### src/rtl/mem_byte_sequencer.sv
// rtl/mem_byte_sequencer.sv - RV32I load/store sequenced onto a byte-wide, 1-cycle-latency RAM port
module mem_byte_sequencer #(
    parameter int ADDR_W = 13
) (
    input  logic              clk,
    input  logic              rst_n,
    input  logic              req_valid,
    output logic              req_ready,
    input  logic              req_we,
    input  logic [2:0]        req_funct3,
    input  logic [31:0]       req_addr,
    input  logic [31:0]       req_wdata,
    output logic              resp_valid,
    output logic              resp_err,
    output logic [31:0]       rdata,
    output logic              mem_en,
    output logic              mem_we,
    output logic [ADDR_W-1:0] mem_addr,
    output logic [7:0]        mem_din,
    input  logic [7:0]        mem_dout
);
    typedef enum logic [2:0] {IDLE, READ, DRAIN, WRITE, RESP} state_t;
    state_t state, state_nxt;

    logic [2:0]        funct3_q, funct3_d;
    logic [31:0]       wdata_q, wdata_d, rbuf_q, rbuf_d, rdata_d, word;
    logic [ADDR_W-1:0] base_q, base_d, mem_addr_d;
    logic [1:0]        cnt_q, cnt_d, cnt_inc, cnt_dec, cnt_last;
    logic              resp_valid_d, resp_err_d, mem_en_d, mem_we_d;
    logic [7:0]        mem_din_d;
    logic              accept, req_bad, unused_addr_hi;

    assign req_ready      = (state == IDLE);
    assign accept         = req_valid && req_ready;
    assign unused_addr_hi = ^req_addr[31:ADDR_W];
    assign cnt_inc        = cnt_q + 2'd1;
    assign cnt_dec        = cnt_q - 2'd1;
    // index of the final byte: 0 for B/BU, 1 for H/HU, 3 for W
    assign cnt_last       = {funct3_q[1], funct3_q[1] | funct3_q[0]};

    always_comb begin
        req_bad = 1'b0;
        case (req_funct3)
            3'b011, 3'b110, 3'b111: req_bad = 1'b1;
            default: ;
        endcase
        if (req_we && req_funct3[2]) req_bad = 1'b1;
        if (req_funct3[1:0] == 2'b01 && req_addr[0]) req_bad = 1'b1;
        if (req_funct3[1:0] == 2'b10 && req_addr[1:0] != 2'b00) req_bad = 1'b1;
    end

    always_ff @(posedge clk or negedge rst_n) begin
        if (!rst_n) state <= IDLE;
        else        state <= state_nxt;
    end

    always_comb begin
        state_nxt = state;
        case (state)
            IDLE:    if (accept) state_nxt = req_bad ? RESP : (req_we ? WRITE : READ);
            READ:    if (cnt_q == cnt_last) state_nxt = DRAIN;
            DRAIN:   state_nxt = RESP;
            WRITE:   if (cnt_q == cnt_last) state_nxt = RESP;
            RESP:    state_nxt = IDLE;
            default: state_nxt = IDLE;
        endcase
    end

    // Next values for the registered outputs; the RAM sees each address one edge after it is set.
    always_comb begin
        funct3_d     = funct3_q;
        wdata_d      = wdata_q;
        base_d       = base_q;
        cnt_d        = cnt_q;
        rbuf_d       = rbuf_q;
        rdata_d      = rdata;
        word         = rbuf_q;
        resp_valid_d = 1'b0;
        resp_err_d   = resp_err;
        mem_en_d     = 1'b0;
        mem_we_d     = 1'b0;
        mem_addr_d   = mem_addr;
        mem_din_d    = mem_din;
        case (state)
            IDLE: if (accept) begin
                funct3_d   = req_funct3;
                wdata_d    = req_wdata;
                base_d     = req_addr[ADDR_W-1:0];
                cnt_d      = 2'd0;
                resp_err_d = req_bad;
                if (req_bad) begin
                    resp_valid_d = 1'b1;
                    rdata_d      = '0;
                end else begin
                    mem_en_d   = 1'b1;
                    mem_we_d   = req_we;
                    mem_addr_d = req_addr[ADDR_W-1:0];
                    mem_din_d  = req_wdata[7:0];
                end
            end
            READ: begin
                if (cnt_q != 2'd0) rbuf_d[{cnt_dec, 3'b000} +: 8] = mem_dout;
                if (cnt_q != cnt_last) begin
                    mem_en_d   = 1'b1;
                    cnt_d      = cnt_inc;
                    mem_addr_d = base_q + ADDR_W'(cnt_inc);
                end
            end
            DRAIN: begin
                word[{cnt_q, 3'b000} +: 8] = mem_dout;
                case (funct3_q)
                    3'b000:  rdata_d = {{24{word[7]}}, word[7:0]};
                    3'b001:  rdata_d = {{16{word[15]}}, word[15:0]};
                    3'b100:  rdata_d = {24'h0, word[7:0]};
                    3'b101:  rdata_d = {16'h0, word[15:0]};
                    default: rdata_d = word;
                endcase
                resp_valid_d = 1'b1;
            end
            WRITE: begin
                if (cnt_q == cnt_last) begin
                    resp_valid_d = 1'b1;
                end else begin
                    mem_en_d   = 1'b1;
                    mem_we_d   = 1'b1;
                    cnt_d      = cnt_inc;
                    mem_addr_d = base_q + ADDR_W'(cnt_inc);
                    mem_din_d  = wdata_q[{cnt_inc, 3'b000} +: 8];
                end
            end
            default: ;
        endcase
    end

    always_ff @(posedge clk or negedge rst_n) begin
        if (!rst_n) begin
            funct3_q   <= '0;
            wdata_q    <= '0;
            base_q     <= '0;
            cnt_q      <= '0;
            rbuf_q     <= '0;
            rdata      <= '0;
            resp_valid <= 1'b0;
            resp_err   <= 1'b0;
            mem_en     <= 1'b0;
            mem_we     <= 1'b0;
            mem_addr   <= '0;
            mem_din    <= '0;
        end else begin
            funct3_q   <= funct3_d;
            wdata_q    <= wdata_d;
            base_q     <= base_d;
            cnt_q      <= cnt_d;
            rbuf_q     <= rbuf_d;
            rdata      <= rdata_d;
            resp_valid <= resp_valid_d;
            resp_err   <= resp_err_d;
            mem_en     <= mem_en_d;
            mem_we     <= mem_we_d;
            mem_addr   <= mem_addr_d;
            mem_din    <= mem_din_d;
        end
    end
endmodule

### config.mk
export PLATFORM = asap7
export DESIGN_NAME = mem_byte_sequencer
export DESIGN_NICKNAME = d
export VERILOG_FILES = /design/src/rtl/mem_byte_sequencer.sv
export SDC_FILE = /design/constraint.sdc
export NUM_CORES = 1
export LEC_CHECK = 0
export BUFFER_PORTS_ARGS = -buffer_cell BUFx3_ASAP7_75t_R
export CAP_MARGIN = 10
export CORE_AREA = 1.2 1.2 14.9 15.1
export CORNER = BC
export CTS_CLUSTER_SIZE = 20
export DETAILED_ROUTE_END_ITERATION = 8
export DIE_AREA = 0 0 16.1 16.3
export GPL_ROUTABILITY_DRIVEN = 1
export GPL_TIMING_DRIVEN = 0
export PLACE_DENSITY = 0.81
export SYNTH_ARGS = -nofsm -noshare
export SYNTH_HDL_FRONTEND = slang
export SYNTH_SLANG_ARGS = --single-unit
### constraint.sdc
# times in ps, capacitances in fF
create_clock -name clk -period 660 [get_ports clk]
set_input_delay 132 -clock clk [delete_from_list [all_inputs] [get_ports clk]]
set_output_delay 132 -clock clk [all_outputs]
set_load 2 [all_outputs]
==> results.tsv, run 1 <==
metric	value	unit
Max Clk Rate	2960	MHz
Setup TNS	0	ps
initial core utilization	55.2	%
maximum number of buffers from clock root to sink	2	
Max-Cap Viols	0	
dpl hpwl	1.66	mm
WP buf/inv	4	
number of clock buffers inserted by TritonCTS	17	
1st-iter DRT viols	204	
Worst R2R Setup Slack	322	ps
outcome	completed	
post-synthesis instance total	692	
# H-tree levels	4	
remaining antenna violation count	0	
filler cell count	1016	
commonest cells after routing, fill and taps aside	134 x DFFASRHQNx1, 134 x TIEHIx1, 130 x BUFx3, 86 x INVx1, 85 x AO21x1	
cell at the root of the clock tree	BUFx4	
overflow left after global routing	0	
critical-path cell list	BUFx4f -> INVx3 -> NAND2x1 -> BUFx2 -> AND2x2 -> FAx1 -> INVx1 -> OR5x1 -> OR4x1 -> AND5x1 -> AOI21x1	
final clock period utilization by the worst path	51.1	%
Final setup viols	0	
Top FF cell, synth	DFFASRHQNx1	
Worst Skew	5.21	ps
sequential cell area fraction in the yosys report	50.1	%
setup repair after global routing missed its margin	false	
final design utilization	68.8	%
startpoint types	register	
Worst Hold Class	reg2reg	
critical path depth in cells	11	
placeable core region	184	sq um
worst reg2reg path depth	11	
number of detailed-route iterations in the first pass	4	
total cell area at the placement stage	121	sq um
number of buffers inserted to repair setup after CTS	0	
post-synthesis sequential element count	134	
pins over their slew limit	0	
number of buffers added on ports	117	
worst setup slack after layout	322	ps
hold violation total from the final report	0	
routed vias	7475	
pin count of the biggest net entering global routing	54	
wire length of the first global-routing pass	3.47	mm
total routed wirelength	2.17	mm
capture endpoint of the worst hold path	mem_addr[2]	
ratio of total power to cell area	13900	mW/mm^2
post-cts gate resize count	0	
cell area after synthesis	101	sq um
Crit path required time	707	ps
Layout Nets	1043	
die footprint	262	sq um
category of cells accounting for the largest share of critical-path delay	simple AND/OR/NAND/NOR gates	
area growth from synthesis to final layout	24.6	%
number of cells on the worst hold path	1	
kind of critical path	reg2reg	
drt via density	6.95	
weighted congestion at the end of routability-driven global placement	0.595	
final critical path time including I/O delays and setup	338	ps
async set-or-reset flop fraction in the synthesized netlist	100	%
TritonCTS clock tree	built	
data arrival time of the critical path	385	ps
endpoint type of the worst setup path	register	
Rows	50	
Post-route DRC	0	
distinct cell type count after synthesis	38	
Yosys warning count	1	
leakage power of the design	64.2	nW
final routed wire length divided by cell count	2.02	um
x dimension of the die	16.1	um
slowest library cell on the worst path	OR5x1	
Least-Margin Pin Slew	123	ps
clock-pin slew on the worst setup and hold paths	12	ps
crit path launch	cnt_q[1]	
maximum fanout along the worst path	10	
pre-CTS setup slack	327	ps
remaining max-slew budget at the tightest pin	61.4	%
I/O pin total	137	
critical register-to-register path endpoint	mem_addr[10]	
startpoint of the lowest-slack register-to-register path	cnt_q[1]	
die height	16.3	um
Design Area, Final	126	sq um
via count of the first global-routing pass	6827	
worst hold slack after final layout	39.9	ps
VDD IR max	3440	uV
number of clock sinks seen by CTS	134	
launch point of the worst hold path	mem_addr[2]	
total inserted antenna cells	0	
Hold Buf Count CTS	0	
gr usage total	10.3	%
Largest stage delay, worst path	49	ps
Post-Synthesis Mean Instance Area	0.147	sq um
clock insertion delay at the later pin of the skew report	64	ps
fraction of layout instances using a drive strength above 1	34.5	%
[flip-flops by register name, summed over array words and instances (netlist names)]
signal / flops
mem_din: 8
mem_en: 1
funct3_q: 3
mem_addr: 13
rdata: 32
resp_err: 1
cnt_q: 2
base_q: 13
resp_valid: 1
rbuf_q: 24
wdata_q: 32
mem_we: 1
state: 3
[metrics by stage]
stage	std cells	total power, mW
finish	1076	1.75
CTS	1076	1.75
detailed placement	1044	1.44
global placement	1042	1.43
floorplan	825	1.25
global route	1076	1.81
[logic make-up after synthesis]
kind of cell	synth area share (%)
other cells	0.0431
fa+ha+maj	0.201
compound gates	23.1
buf+inv	7.65
simple gates	17.5
xor+xnor	1.42
flops	50.1
[worst reg2reg max path, stage delays in order, from the launching register on]
cell and delay (ps):
DFFASRHQNx1 41, BUFx4f 22, INVx3 14, NAND2x1 27, BUFx2 36, AND2x2 24, FAx1 26, INVx1 27
OR5x1 49, OR4x1 29, AND5x1 20, AOI21x1 9
[report_power, final]
part	internal, mW	total, mW	switching (mW)
Combinational	0.424	0.839	0.415
Sequential	0.499	0.595	0.0956
Clock	0.182	0.320	0.138
[synth_stat cells, types with 6 or more instances]
master	n	share of area, %
DFFASRHQNx1	134	50
INVx1	86	3.7
AO21x1	85	7.3
NAND2x1	64	5.5
OA211x2	48	5.5
NOR2x1	41	3.5
OA21x2	37	3.7
AND2x2	26	2.2
BUFx2	26	1.9
OR3x1	21	1.8
AO221x1	19	2.7
BUFx3	13	1.1
OR2x2	13	1.1
OAI21x1	12	1.4
AOI21x1	10	1.1
AND3x1	8	0.69
XNOR2x2	7	1.1
OR4x1	6	0.60
[final cells by class]
type / count / area, sq um / share of cell area (%)
well taps: 100 / 2.92 / 2.31
tie cells: 134 / 5.86 / 4.64
flip-flops and latches: 134 / 50.8 / 40.2
multi-input cells: 423 / 42.8 / 33.9
repair buffers: 119 / 10.9 / 8.61
clock inverters: 12 / 1.31 / 1.04
inverters: 89 / 3.97 / 3.14
plain buffers: 45 / 3.79 / 3.00
clock buffers: 20 / 4.01 / 3.17
[worst max-delay path by stage]
stage | end | slack (ps)
floorplan | mem_addr[10] | 353
detailed placement | mem_addr[10] | 327
global placement | mem_addr[10] | 329
finish | mem_addr[10] | 322
global route | mem_addr[10] | 314
CTS | mem_addr[10] | 325
[routing by layer]
metal	wire [um]	track usage (%)	part of all wire, %	vias to the layer above
M5	70	2.75	3.2	0
M7	0	0	0	-
M2	764	23.8	35	4121
M3	1060	20.6	49	539
M6	0	0	0	0
M1	-	-	-	2742
M4	273	3.35	13	73
(Power assumes the default switching activity.)
==> inputs of run 2 (changes only) <==
--- a/config.mk
+++ b/config.mk
@@ -7,14 +7,14 @@
 export LEC_CHECK = 0
 export BUFFER_PORTS_ARGS = -buffer_cell BUFx3_ASAP7_75t_R
 export CAP_MARGIN = 10
-export CORE_AREA = 1.2 1.2 14.9 15.1
+export CORE_AREA = 1.2 1.2 15.5 15.7
 export CORNER = BC
 export CTS_CLUSTER_SIZE = 20
 export DETAILED_ROUTE_END_ITERATION = 8
-export DIE_AREA = 0 0 16.1 16.3
+export DIE_AREA = 0 0 16.7 16.9
 export GPL_ROUTABILITY_DRIVEN = 1
 export GPL_TIMING_DRIVEN = 0
-export PLACE_DENSITY = 0.81
+export PLACE_DENSITY = 0.78
 export SYNTH_ARGS = -nofsm -noshare
 export SYNTH_HDL_FRONTEND = slang
 export SYNTH_SLANG_ARGS = --single-unit
==> constraint.sdc (replaced) <==
# times in ps, capacitances in fF
create_clock -name clk -period 280 [get_ports clk]
set_input_delay 56 -clock clk [delete_from_list [all_inputs] [get_ports clk]]
set_output_delay 56 -clock clk [all_outputs]
set_load 2 [all_outputs]
==> run 2 against run 1 <==
  * Clock power grew 140%
  * Sequential power up 140%
  * Sequential share of layout area fell by 0.31 points
  * Critical path type unchanged
  * Largest cell class unchanged
  * Largest power group unchanged
==> results.tsv, run 2 (same netlist as run 1, synthesis figures left out) <==
metric	value	unit	change
kind of critical path	reg2reg		
hold violation total from the final report	0		unchanged
total cell area at the placement stage	121	sq um	+0.30%
TritonCTS clock tree	built		
data arrival time of the critical path	317	ps	-68 ps
Least-Margin Pin Slew	108	ps	-15.1 ps
overflow left after global routing	0		unchanged
I/O pin total	137		unchanged
M4 routed wirelength	240	um	-12%
die footprint	282	sq um	+7.5%
post-route M2 wirelength	816	um	+6.8%
Setup TNS	0	ps	unchanged
crit path launch	cnt_q[1]		
launch point of the worst hold path	req_wdata[12]		
number of clock sinks seen by CTS	134		unchanged
initial core utilization	49.7	%	-5.5 points
1st-iter DRT viols	220		+7.8%
worst reg2reg path depth	9		-2
Routed M3 length	1.06	mm	-0.19%
Worst R2R Setup Slack	10	ps	-312 ps
# H-tree levels	4		unchanged
final routed wire length divided by cell count	2.02	um	about the same
Max-Cap Viols	0		unchanged
number of clock buffers inserted by TritonCTS	17		unchanged
number of cells on the worst hold path	2		+1
routed vias	7494		+0.25%
Worst Hold Class	in2reg		
number of detailed-route iterations in the first pass	4		unchanged
wire length of the first global-routing pass	3.51	mm	+1.0%
weighted congestion at the end of routability-driven global placement	0.591		-0.74%
capture endpoint of the worst hold path	wdata_q[12]		
Design Area, Final	127	sq um	+0.77%
ratio of total power to cell area	33000	mW/mm^2	+140%
startpoint of the lowest-slack register-to-register path	cnt_q[1]		
critical register-to-register path endpoint	mem_addr[10]		
final design utilization	62.4	%	-6.4 points
Crit path required time	327	ps	-380 ps
placeable core region	204	sq um	+11%
Worst Skew	3.55	ps	-1.66 ps
remaining max-slew budget at the tightest pin	66.1	%	+4.7 points
final critical path time including I/O delays and setup	270	ps	-67.5 ps
pins over their slew limit	0		unchanged
maximum fanout along the worst path	11		+1
clock-pin slew on the worst setup and hold paths	11	ps	about the same
outcome	completed		
slowest library cell on the worst path	OR5x1		
pin count of the biggest net entering global routing	53		-1.9%
gr usage total	9.62	%	-0.66 points
post-layout total power	4.20	mW	+140%
Final setup viols	0		unchanged
number of buffers added on ports	117		unchanged
maximum number of buffers from clock root to sink	2		unchanged
VDD IR max	8340	uV	+140%
setup repair after global routing missed its margin	false		
endpoint type of the worst setup path	register		
x dimension of the die	16.7	um	+3.7%
Post-route DRC	0		unchanged
Layout Nets	1051		+0.77%
startpoint types	register		
fraction of layout instances using a drive strength above 1	35.0	%	+0.47 points
largest registers	rdata (32), wdata_q (32), rbuf_q (24)		
Max Clk Rate	3700	MHz	+25%
most common cell after layout, fill and taps aside	BUFx3		
drt via density	6.90		-0.67%
Hold Buf Count CTS	0		unchanged
dpl hpwl	1.65	mm	-0.29%
Largest stage delay, worst path	48	ps	about the same
commonest cells after routing, fill and taps aside	140 x BUFx3, 134 x DFFASRHQNx1, 134 x TIEHIx1, 85 x INVx1, 85 x AO21x1		
via count of the first global-routing pass	6988		+2.4%
area growth from synthesis to final layout	25.5	%	
final clock period utilization by the worst path	96.4	%	+45 points
cell at the root of the clock tree	BUFx4		
remaining antenna violation count	0		unchanged
Rows	53		+6.0%
leakage power of the design	65.7	nW	+2.3%
clock insertion delay at the later pin of the skew report	62	ps	-2 ps
die height	16.9	um	+3.7%
critical-path cell list	BUFx6f -> NAND2x1 -> AND2x4 -> FAx1 -> INVx1 -> OR5x1 -> OR4x1 -> AND5x1 -> AOI21x1		
total routed wirelength	2.19	mm	+0.97%
total inserted antenna cells	0		unchanged
==> run 2: cell count changes in the layout (fill, tap and decap cells not counted), sizes merged <==
cell and delta:
BUF +15, CKINVDC -1, INV -10
==> run 2: worst max-delay path: cells and delay by family, from the launching register on <==
kind / cells / cell delay, ps
and+or+nand+nor: 5 / 139
DFF: 1 / 42
buffers and inverters: 2 / 40
adders and majority gates: 1 / 20
AOI/OAI and AO/OA: 1 / 10
==> run 2: power by group <==
part / internal, mW / switching [mW] / total, mW
clock network: 0.507 / 0.274 / 0.781
registers: 1.18 / 0.222 / 1.40
logic: 1.03 / 0.986 / 2.02
total: 2.72 / 1.48 / 4.20
==> run 2: layout make-up <==
type / count / area, sq um
repair buffers: 129 / 11.8
multi-input cells: 423 / 43.0
well taps: 106 / 3.09
inverters: 89 / 3.99
clock inverters: 1 / 0.0729
fillers: 1090 / 76.7
clock buffers: 27 / 5.15
plain buffers: 43 / 3.67
tie cells: 134 / 5.86
flip-flops and latches: 134 / 50.8
==> run 2: routing by layer <==
layer	vias to the layer above	global-route usage, %	share of wire (%)
M1	2754	-	-
M2	4140	22.1	37
M3	525	19.4	48
M4	75	2.96	11
M5	0	2.51	3.4
M6	0	0	0
M7	-	0	0
==> run 2: how the worst max path moves through the flow <==
stage / cells after the start / slack, ps / to
2_1_floorplan: 10 / 0.7 / mem_addr[10]
3_3_place_gp: 10 / -18 / mem_addr[10]
3_5_place_dp: 10 / -23 / mem_addr[10]
4_1_cts: 11 / 0.1 / mem_addr[10]
5_1_grt: 9 / 0.7 / mem_addr[10]
6_report: 9 / 10 / mem_addr[10]
==> run 2: stage by stage <==
stage / hold WS, ps / cells / worst slack (ps)
floorplan: 38.0 / 825 / 0.665
global placement: 39.1 / 1048 / -18.3
detailed placement: 39.3 / 1050 / -22.8
CTS: 4.93 / 1086 / 0.112
global route: 2.95 / 1086 / 0.729
finish: 5.48 / 1086 / 10.0
==> run 2: what timing repair did <==
action | in CTS | in global routing
pin swaps | 3 | 4
setup endpoints to repair | 8 | 5
hold endpoints to repair | 0 | 0
resized for setup | 0 | 1
setup buffers | 8 | 2
gates cloned | 0 | 0
==> inputs of run 3 (changes only) <==
==> constraint.sdc (replaced) <==
# times in ps, capacitances in fF
create_clock -name clk -period 280 [get_ports clk]
set_input_delay 28 -clock clk [delete_from_list [all_inputs] [get_ports clk]]
set_output_delay 28 -clock clk [all_outputs]
set_load 2 [all_outputs]
==> run 3 against run 2 <==
  * Global-route usage rose by 0.67 points
  * Flip-flop and latch count did not move
  * Register-to-register slack barely moved
  * First-iteration DRC count rose by 27%
  * Worst setup slack got worse by 1.2 ps
  * Fmax fell by 0.44%
  * Die area did not move
  * Final cell count rose by 9.9%
  * Sequential share of layout area fell by 2.3 points
  * Critical path type unchanged
  * Largest cell class unchanged
  * Highest routed layer unchanged
==> results.tsv, run 3 (same netlist as run 1, synthesis figures left out) <==
metric	value	unit	change
Clk network pwr share	18.5	%	about the same
combinational cell fraction of total power	48.5	%	+0.4 points
die footprint	282	sq um	unchanged
worst hold slack after final layout	1.79	ps	-3.69 ps
remaining antenna violation count	0		unchanged
Max Clk Rate	3690	MHz	-0.44%
weighted congestion at the end of routability-driven global placement	0.591		unchanged
via count of the first global-routing pass	7506		+7.4%
VDD IR max	8350	uV	about the same
post-layout total power	4.24	mW	+1.0%
filler cell count	1040		-4.6%
Final setup viols	0		unchanged
most common cell after layout, fill and taps aside	BUFx3		
final critical path time including I/O delays and setup	271	ps	+1.20 ps
leakage power of the design	70.3	nW	+7.1%
Worst Skew	3.58	ps	+0.0299 ps
worst setup slack after layout	8.83	ps	-1.20 ps
pins over their slew limit	0		unchanged
ratio of total power to cell area	31400	mW/mm^2	-4.8%
Design Area, Final	135	sq um	+6.1%
startpoint types	register		
drt via density	6.79		-1.6%
hold violation total from the final report	0		unchanged
I/O pin total	137		unchanged
area growth from synthesis to final layout	33.2	%	
maximum fanout along the worst path	11		unchanged
Least-Margin Pin Slew	130	ps	+21.8 ps
data arrival time of the critical path	318	ps	about the same
kind of critical path	reg2reg		
routed vias	8098		+8.1%
total routed wirelength	2.37	mm	+8.1%
pre-CTS setup slack	-22.8	ps	unchanged
largest registers	rdata (32), wdata_q (32), rbuf_q (24)		
# H-tree levels	4		unchanged
wire length of the first global-routing pass	3.76	mm	+7.2%
Crit path required time	327	ps	about the same
Rows	53		unchanged
cell at the root of the clock tree	BUFx4		
initial core utilization	49.7	%	unchanged
endpoint type of the worst setup path	register		
total internal power	2.74	mW	+0.90%
Max-Cap Viols	0		unchanged
maximum number of buffers from clock root to sink	2		unchanged
number of clock sinks seen by CTS	134		unchanged
pin count of the biggest net entering global routing	53		unchanged
Worst Hold Class	in2reg		
final clock period utilization by the worst path	96.8	%	+0.43 points
TritonCTS clock tree	built		
Setup TNS	0	ps	unchanged
number of clock buffers inserted by TritonCTS	17		unchanged
dpl hpwl	1.65	mm	unchanged
die height	16.9	um	unchanged
clock-pin slew on the worst setup and hold paths	11	ps	about the same
x dimension of the die	16.7	um	unchanged
commonest cells after routing, fill and taps aside	140 x BUFx3, 134 x DFFASRHQNx1, 134 x TIEHIx1, 133 x BUFx2		
Layout Nets	1158		+10%
clock insertion delay at the later pin of the skew report	62	ps	about the same
Seq pwr share	33.0	%	-0.3 points
placeable core region	204	sq um	unchanged
Switching Power	1.50	mW	+1.3%
total inserted antenna cells	0		unchanged
outcome	completed		
1st-iter DRT viols	280		+27%
gr usage total	10.3	%	+0.67 points
number of buffers added on ports	117		unchanged
fraction of layout instances using a drive strength above 1	41.4	%	+6.4 points
overflow left after global routing	0		unchanged
Post-route DRC	0		unchanged
remaining max-slew budget at the tightest pin	59.3	%	-6.8 points
number of detailed-route iterations in the first pass	4		unchanged
total cell area at the placement stage	121	sq um	unchanged
final routed wire length divided by cell count	1.99	um	-1.6%
setup repair after global routing missed its margin	false		
fraction of power spent switching nets	35.4	%	+0.094 points
[run 3: cell types whose count changed in the layout (fill, tap and decap cells not counted), sizes merged]
cell	before	now
BUF	199	306
[run 3: power by group through the flow]
stage	Combinational (mW)	Clock, mW	Sequential [mW]
after detailed placement	1.98	0	1.41
after CTS	2.05	0.784	1.40
after floorplan	1.57	0	1.39
after global routing	2.15	0.808	1.42
final	2.06	0.783	1.40
after global placement	1.96	0	1.41
[run 3: metrics by stage]
| stage | util (%) | std cells |
|---|---|---|
| 2_1_floorplan | - | 825 |
| 3_3_place_gp | 59.2 | 1048 |
| 3_5_place_dp | 59.5 | 1050 |
| 4_1_cts | 66.2 | 1192 |
| 5_1_grt | 66.2 | 1193 |
| 6_report | 66.2 | 1193 |
[run 3: area by class of cell]
cell class / count / area [sq um] / share of cell area [%]
flip-flops and latches: 134 / 50.8 / 37.6
repair buffers: 236 / 19.6 / 14.5
clock inverters: 1 / 0.0729 / 0.0539
clock buffers: 27 / 5.15 / 3.81
plain buffers: 43 / 3.67 / 2.72
inverters: 89 / 3.99 / 2.96
well taps: 106 / 3.09 / 2.29
multi-input cells: 423 / 43.0 / 31.8
tie cells: 134 / 5.86 / 4.34
[run 3: timing repair]
item                       in CTS  in global routing
hold buffers                  106                  1
pin swaps                       3                  4
setup buffers                   8                  2
hold endpoints to repair      132                  1
gates resized for setup         0                  1
setup endpoints to repair       8                  5
[run 3: path summary, 6_finish.rpt]
check	slack, ps	end	cells after the start	startpoint
max in group asynchronous	215	wdata_q[1]	4	rst_n
hold reg to reg	40	mem_addr[2]	1	mem_addr[2]
hold / removal	2	wdata_q[28]	4	req_wdata[28]
setup / recovery	9	mem_addr[10]	9	cnt_q[1]
setup reg to reg	9	mem_addr[10]	9	cnt_q[1]
min in group asynchronous	2	rdata[18]	4	rst_n
[run 3: worst max-delay path, stage by stage, from the launching register on]
cell and delay [ps]:
DFFASRHQNx1 42, BUFx6f 19, NAND2x1 22, AND2x4 23
FAx1 21, INVx1 22, OR5x1 48, OR4x1 29
AND5x1 17, AOI21x1 9
[run 3: routing by layer]
metal,up-vias,GRT usage (%),wire (um)
M1,2968,-,-
M2,4426,23.3,850
M3,632,21.6,1200
M4,72,2.65,258
M5,0,2.54,66
M6,0,0,0
M7,-,0,0
